===== config.mk =====
export PLATFORM = ihp-sg13g2
export DESIGN_NAME = servo_array
export DESIGN_NICKNAME = d
export VERILOG_FILES = /design/src/rtl/servo_array.sv
export SDC_FILE = /design/constraint.sdc
export NUM_CORES = 1
export LEC_CHECK = 0
export BUFFER_PORTS_ARGS = -buffer_cell sg13g2_buf_2
export CAP_MARGIN = 20
export CORE_MARGIN = 20
export CORE_UTILIZATION = 40
export DETAILED_ROUTE_END_ITERATION = 12
export SKIP_CTS_REPAIR_TIMING = 1
export SLEW_MARGIN = 20
export SYNTH_ARGS = -nofsm -noshare
export SYNTH_HDL_FRONTEND = slang
export SYNTH_SLANG_ARGS = --single-unit

===== constraint.sdc =====
create_clock -name clk -period 3.5 [get_ports clk]
set_input_delay 0.525 -clock clk [delete_from_list [all_inputs] [get_ports clk]]
set_output_delay 0.525 -clock clk [all_outputs]
set_load 0.005 [all_outputs]

===== src/rtl/servo_array.sv =====
// ============================================================================
// servo_array
//
// Multi-channel frame-based servo driver. Each channel tracks a target
// position (live inputs or a latched preset), slews toward it once per frame
// and emits a pulse of MIN_CYC + cur_pos*SCALE cycles at the start of every
// frame of PERIOD_CYC cycles.
//
// Configuration macro: SERVO_ARRAY_SLEW_EN
//   defined   : cur_pos moves at most STEP per frame, busy reports motion.
//   undefined : cur_pos jumps straight to the target, busy is constant 0.
//
// Ports:
//   clk         system clock
//   rst_n       asynchronous active-low reset
//   en          run enable; low forces the frame counter and pulses to 0
//   mode        0 = live targets, 1 = preset targets
//   live_pos    NCH*DW live positions, channel i at [i*DW +: DW]
//   preset_pos  NCH*DW preset positions, same packing
//   load        one-cycle strobe capturing preset_pos (mode = 1 only)
//   pwm_out     NCH servo pulses
//   cur_pos     NCH*DW current slewed positions
//   frame_tick  high during the last cycle of each frame
//   busy        high while any cur_pos differs from its target
//
// pwm_out is registered from the frame counter, so the pulse trails the
// counter by one cycle; every frame (including the first one after en rises)
// therefore carries a pulse of exactly pw cycles.
// ============================================================================
module servo_array #(
   parameter int NCH        = 3,
   parameter int DW         = 8,
   parameter int PERIOD_CYC = 1_000_000,
   parameter int MIN_CYC    = 50_000,
   parameter int SCALE      = 196,
   parameter int STEP       = 2,
   parameter int RESET_POS  = 128
) (
   input  logic              clk,
   input  logic              rst_n,
   input  logic              en,
   input  logic              mode,
   input  logic [NCH*DW-1:0] live_pos,
   input  logic [NCH*DW-1:0] preset_pos,
   input  logic              load,
   output logic [NCH-1:0]    pwm_out,
   output logic [NCH*DW-1:0] cur_pos,
   output logic              frame_tick,
   output logic              busy
);

   localparam int            CW        = $clog2(PERIOD_CYC + 1);
   localparam logic [CW-1:0] LAST_CNT  = CW'(PERIOD_CYC - 1);
   localparam logic [CW-1:0] ONE_CNT   = CW'(1);
   localparam logic [DW-1:0] RESET_P   = DW'(RESET_POS);
   localparam logic [CW-1:0] PW_RESET  = CW'(MIN_CYC + RESET_POS * SCALE);

   // The widest pulse must end before the frame does, or pulses merge.
   if (MIN_CYC + ((2 ** DW) - 1) * SCALE >= PERIOD_CYC) begin : g_chk_range
      $fatal(1, "servo_array: MIN_CYC + (2^DW-1)*SCALE must be < PERIOD_CYC");
   end

   // A zero step would freeze every channel forever.
   if (STEP < 1) begin : g_chk_step
      $fatal(1, "servo_array: STEP must be at least 1");
   end

   // Pulse width for a given position.
   function automatic logic [CW-1:0] pw_of(input logic [DW-1:0] p);
      return CW'(MIN_CYC) + CW'(p) * CW'(SCALE);
   endfunction

`ifdef SERVO_ARRAY_SLEW_EN
   localparam logic [DW-1:0] STEP_V = DW'(STEP);

   // One slew step toward tgt; differences are formed only in the
   // direction that cannot underflow, and the last step lands exactly.
   function automatic logic [DW-1:0] slew(input logic [DW-1:0] cur,
                                          input logic [DW-1:0] tgt);
      logic [DW-1:0] res;
      if (tgt > cur) begin
         if ((tgt - cur) > STEP_V) begin
            res = cur + STEP_V;
         end else begin
            res = tgt;
         end
      end else if (cur > tgt) begin
         if ((cur - tgt) > STEP_V) begin
            res = cur - STEP_V;
         end else begin
            res = tgt;
         end
      end else begin
         res = tgt;
      end
      return res;
   endfunction
`endif

   logic [CW-1:0]  cnt_q,   cnt_d;
   logic [NCH-1:0] pwm_q,   pwm_d;
   logic           tick_q,  tick_d;
   logic           busy_q,  busy_d;
   logic [DW-1:0]  cur_q    [NCH];
   logic [DW-1:0]  cur_d    [NCH];
   logic [DW-1:0]  tgt_q    [NCH];
   logic [DW-1:0]  tgt_d    [NCH];
   logic [CW-1:0]  pw_q     [NCH];
   logic [CW-1:0]  pw_d     [NCH];
   logic           frame_end_s;

   assign frame_end_s = en && (cnt_q == LAST_CNT);

   // Next-state logic: frame counter, targets, slew, pulse widths, outputs.
   always_comb begin
      cnt_d  = cnt_q;
      pwm_d  = '0;
      tick_d = 1'b0;
      busy_d = 1'b0;
      cur_d  = cur_q;
      tgt_d  = tgt_q;
      pw_d   = pw_q;

      if (!en) begin
         cnt_d = '0;
      end else if (frame_end_s) begin
         cnt_d = '0;
      end else begin
         cnt_d = cnt_q + ONE_CNT;
      end

      // Registered so that it is high while the counter sits on its last value.
      tick_d = en && (cnt_d == LAST_CNT);

      for (int i = 0; i < NCH; i++) begin
         pwm_d[i] = en && (cnt_q < pw_q[i]);

         // Load and live capture are exclusive by mode, so a load on the
         // frame-end cycle is already in tgt_d when the slew step reads it.
         if (en && mode && load) begin
            tgt_d[i] = preset_pos[i*DW +: DW];
         end else if (frame_end_s && !mode) begin
            tgt_d[i] = live_pos[i*DW +: DW];
         end else begin
            tgt_d[i] = tgt_q[i];
         end

         if (frame_end_s) begin
`ifdef SERVO_ARRAY_SLEW_EN
            cur_d[i] = slew(cur_q[i], tgt_d[i]);
`else
            cur_d[i] = tgt_d[i];
`endif
            pw_d[i]  = pw_of(cur_d[i]);
         end else begin
            cur_d[i] = cur_q[i];
            pw_d[i]  = pw_q[i];
         end

`ifdef SERVO_ARRAY_SLEW_EN
         busy_d = busy_d | (cur_d[i] != tgt_d[i]);
`else
         busy_d = 1'b0;
`endif
      end
   end

   // State and output registers.
   always_ff @(posedge clk or negedge rst_n) begin
      if (!rst_n) begin
         cnt_q  <= '0;
         pwm_q  <= '0;
         tick_q <= 1'b0;
         busy_q <= 1'b0;
         for (int i = 0; i < NCH; i++) begin
            cur_q[i] <= RESET_P;
            tgt_q[i] <= RESET_P;
            pw_q[i]  <= PW_RESET;
         end
      end else begin
         cnt_q  <= cnt_d;
         pwm_q  <= pwm_d;
         tick_q <= tick_d;
         busy_q <= busy_d;
         cur_q  <= cur_d;
         tgt_q  <= tgt_d;
         pw_q   <= pw_d;
      end
   end

   for (genvar g = 0; g < NCH; g++) begin : g_pack
      assign cur_pos[g*DW +: DW] = cur_q[g];
   end

   assign pwm_out    = pwm_q;
   assign frame_tick = tick_q;
   assign busy       = busy_q;

endmodule


==> flow_summary.yaml <==
global_routing:
  grt_pass1_wl_um: 47600
  grt_pass1_vias: 7627
  grt-ovfl-total: 0
  antenna_found_initial: 0
  track_usage: 0.0749
  grt_max_degree: 17
routing:
  wire_per_inst_um: 25.5
  drcViolationCount: 0
  initialDrtViolationCount: 380
  routed_via_density: 6.43
  wl_um: 30100
  dr.pass1.iters: 5
  via_count: 7606
  ant_nets: 0
timing:
  drv_slew: 0
  clock-skew-final_ps: 4.43
  finalCritPeriodShare: 0.923
  drv_fanout: 1
  rsz0062_at_grt: "no"
  fin_crit_ps: 3230
  setup_ws_ps: 270
  worstMarginPinSlew_ps: 411
  setup_viol: 0
  fmax_mhz: 310
  finalHoldViolCount: 0
  finalSetupTns_ps: 0
  relSlewSlack: 0.836
power_and_ir_drop:
  power_density_nw_per_um2: 240
  internal_power_uw: 2860
  switching_share: 0.258
  switchingPower_uw: 995
  finalPower_uw: 3850
  p_clk_frac: 0.274
  peakVddDrop_mv: 4.66
  seq_power_share: 0.459
  p_leak_uw: 1.28
  comb_power_share: 0.267
worst_setup_path:
  cp_top_family: "simple AND/OR/NAND/NOR gates"
  cp.arrival_ps: 3410
  start_kind: "flip-flop"
  endpoint_kind: "flip-flop"
  crit_type: "flip-flop to flip-flop"
  required_ps: 3680
  critPathBufInv: 3
  slowest_stage: "dfrbpq_1"
  worstRegToRegCells: 17
  worst-path-stages: 17
  critical_path_peak_fanout: 8
  crit_chain: "nand4_1, nor4_2, and4_1, buf_1, a22oi_1, and2_1, inv_1, buf_1, nand2_1, mux4_1, o21ai_1, a221oi_1, nor2_1, xor2_1, a221oi_1, nand3_1, nand3_1"
  slowest_delay_ps: 290
floorplan:
  fp.dieH_um: 231
  num_rows: 49
  tap-cell-count: 0
  core_um2: 35400
  dieArea_um2: 53500
  ios: 82
  dieWidth_um: 231
  start_util: 0.414
outcome:
  status: "complete, but fails checks"
  violations: "fanout limit"
synthesis:
  synth_area_per_cell_um2: 13.9
  synth_top_area_frac: 0.371
  muxShareOfSynthArea: 0.0100
  ys_types: 41
  synth.area.top_cells: "dfrbpq_1 (37%), o21ai_1 (6.9%), xnor2_1 (6.2%)"
  syn_nets: 1107
  syn_area_um2: 14600
  yosys.area.top_type: "dfrbpq_1"
  syn_inst: 1054
  synth-compound-area-share: 0.181
  yosys.area_share.simple: 0.259
  synth-xor-area-share: 0.0852
  synth_ff_type: "dfrbpq_1"
  synth.yosys.warnings: 1
  synth_seq_area_share: 0.371
  synth_comb_area_leader: "simple AND/OR/NAND/NOR gates"
  yosys_register_bits: 111
placed_design:
  gp_congestion: 0.560
  place_ws_ps: 158
  dp_hpwl_um: 24700
  io_buffers: 80
  dpl_cell_area_um2: 15300
final_layout:
  layout_commonest_cell: "buf_1"
  final_core_util: 0.454
  stdcell_area_um2: 16100
  area_delta_synth_final_pct: 9.64
  layout_common_cells: "buf_1 (114), o21ai_1 (112), dfrbpq_1 (111)"
  antenna_cells_inserted: 0
  fin_nets: 1237
  drive_above_1_share: 0.105
cts:
  cts_tree: "built"
  clockBufferDepth: 2
  htreeDepth: 4
  cts-root-buf: "buf_8"
  clock-sinks: 111
  clkLatencyLatePin_ps: 300
  clkTransAtPathRegs_ps: 30
  cts_buffers: 17
run:
  max-cap-violations: 0
min_path:
  min_path_cells: 2
  hp-class: "flip-flop to flip-flop"
worst paths after layout:
kind | slack (ps) | endpoint | startpoint
setup / recovery | 270 | pw_q[35] | cnt_q[3]
hold / removal | 280 | cur_pos[14] | cur_pos[14]
setup reg to reg | 270 | pw_q[35] | cnt_q[3]
hold reg to reg | 280 | cur_pos[14] | cur_pos[14]
max in group asynchronous | 2110 | pw_q[24] | rst_n
min in group asynchronous | 470 | tgt_q[9] | rst_n
flip-flops by register name, summed over array words and instances, names as in the netlist:
name	count
cnt_q	20
cur_pos	24
frame_tick	1
pw_q	39
pwm_out	3
tgt_q	24
metrics by stage:
step / std cells / hold WS (ps)
2_1_floorplan: 1054 / 262
3_3_place_gp: 1164 / 273
3_5_place_dp: 1164 / 276
4_1_cts: 1182 / 286
5_1_grt: 1183 / 294
6_report: 1183 / 283
kinds of logic (layout without fill, tap and decap cells):
group,Yosys count,in the layout
compound gates,256,256
mux,7,7
buf+inv,157,286
other cells,1,1
xor+xnor,86,86
simple gates,436,436
flops,111,111
Yosys cell counts, types with 2 or more instances:
library cell,instances
or2_1,8
nor2_1,92
nor3_1,34
nor4_1,11
and2_1,38
a21oi_1,59
nand2b_1,18
inv_2,5
nand3_1,54
and4_1,4
inv_4,2
nand4_1,15
a21oi_2,4
or3_1,7
o21ai_1,112
a21o_1,16
nor2b_1,23
buf_1,43
nand3b_1,5
a221oi_1,35
inv_1,59
buf_2,18
a22oi_1,30
mux2_1,6
xnor2_1,63
nand2_1,110
or4_1,6
nor3_2,2
buf_8,7
buf_4,22
nand2_2,2
dfrbpq_1,111
and3_1,3
xor2_1,23
per-layer routing:
layer / GRT usage / wire length (um) / up-vias
Metal1: - / - / 3950
Metal2: 0.175 / 14700 / 3497
Metal3: 0.129 / 14400 / 157
Metal4: 0 / 939 / 2
Metal5: 0 / 6 / -
tightest hold or removal path, stage by stage, from the launching register on:
cell and delay (ps):
dfrbpq_1 170, nand2_1 40, o21ai_1 40
area by class of cell:
class / count / area (um2)
fill: 2189 / 19300
multi-input combinational: 785 / 7830
sequential: 111 / 5440
timing repair buffer: 201 / 1620
clock buffer: 17 / 749
inverter: 67 / 414
tie: 1 / 7.26
clock inverter: 1 / 5.44
power groups by stage:
stage	sequential [uW]	combinational, uW	clock, uW
finish	1770	1030	1050
global route	1770	1140	1120
CTS	1770	1020	1070
detailed placement	1790	1020	0
global placement	1790	1010	0
floorplan	1780	825	0
(Power assumes the default switching activity.)
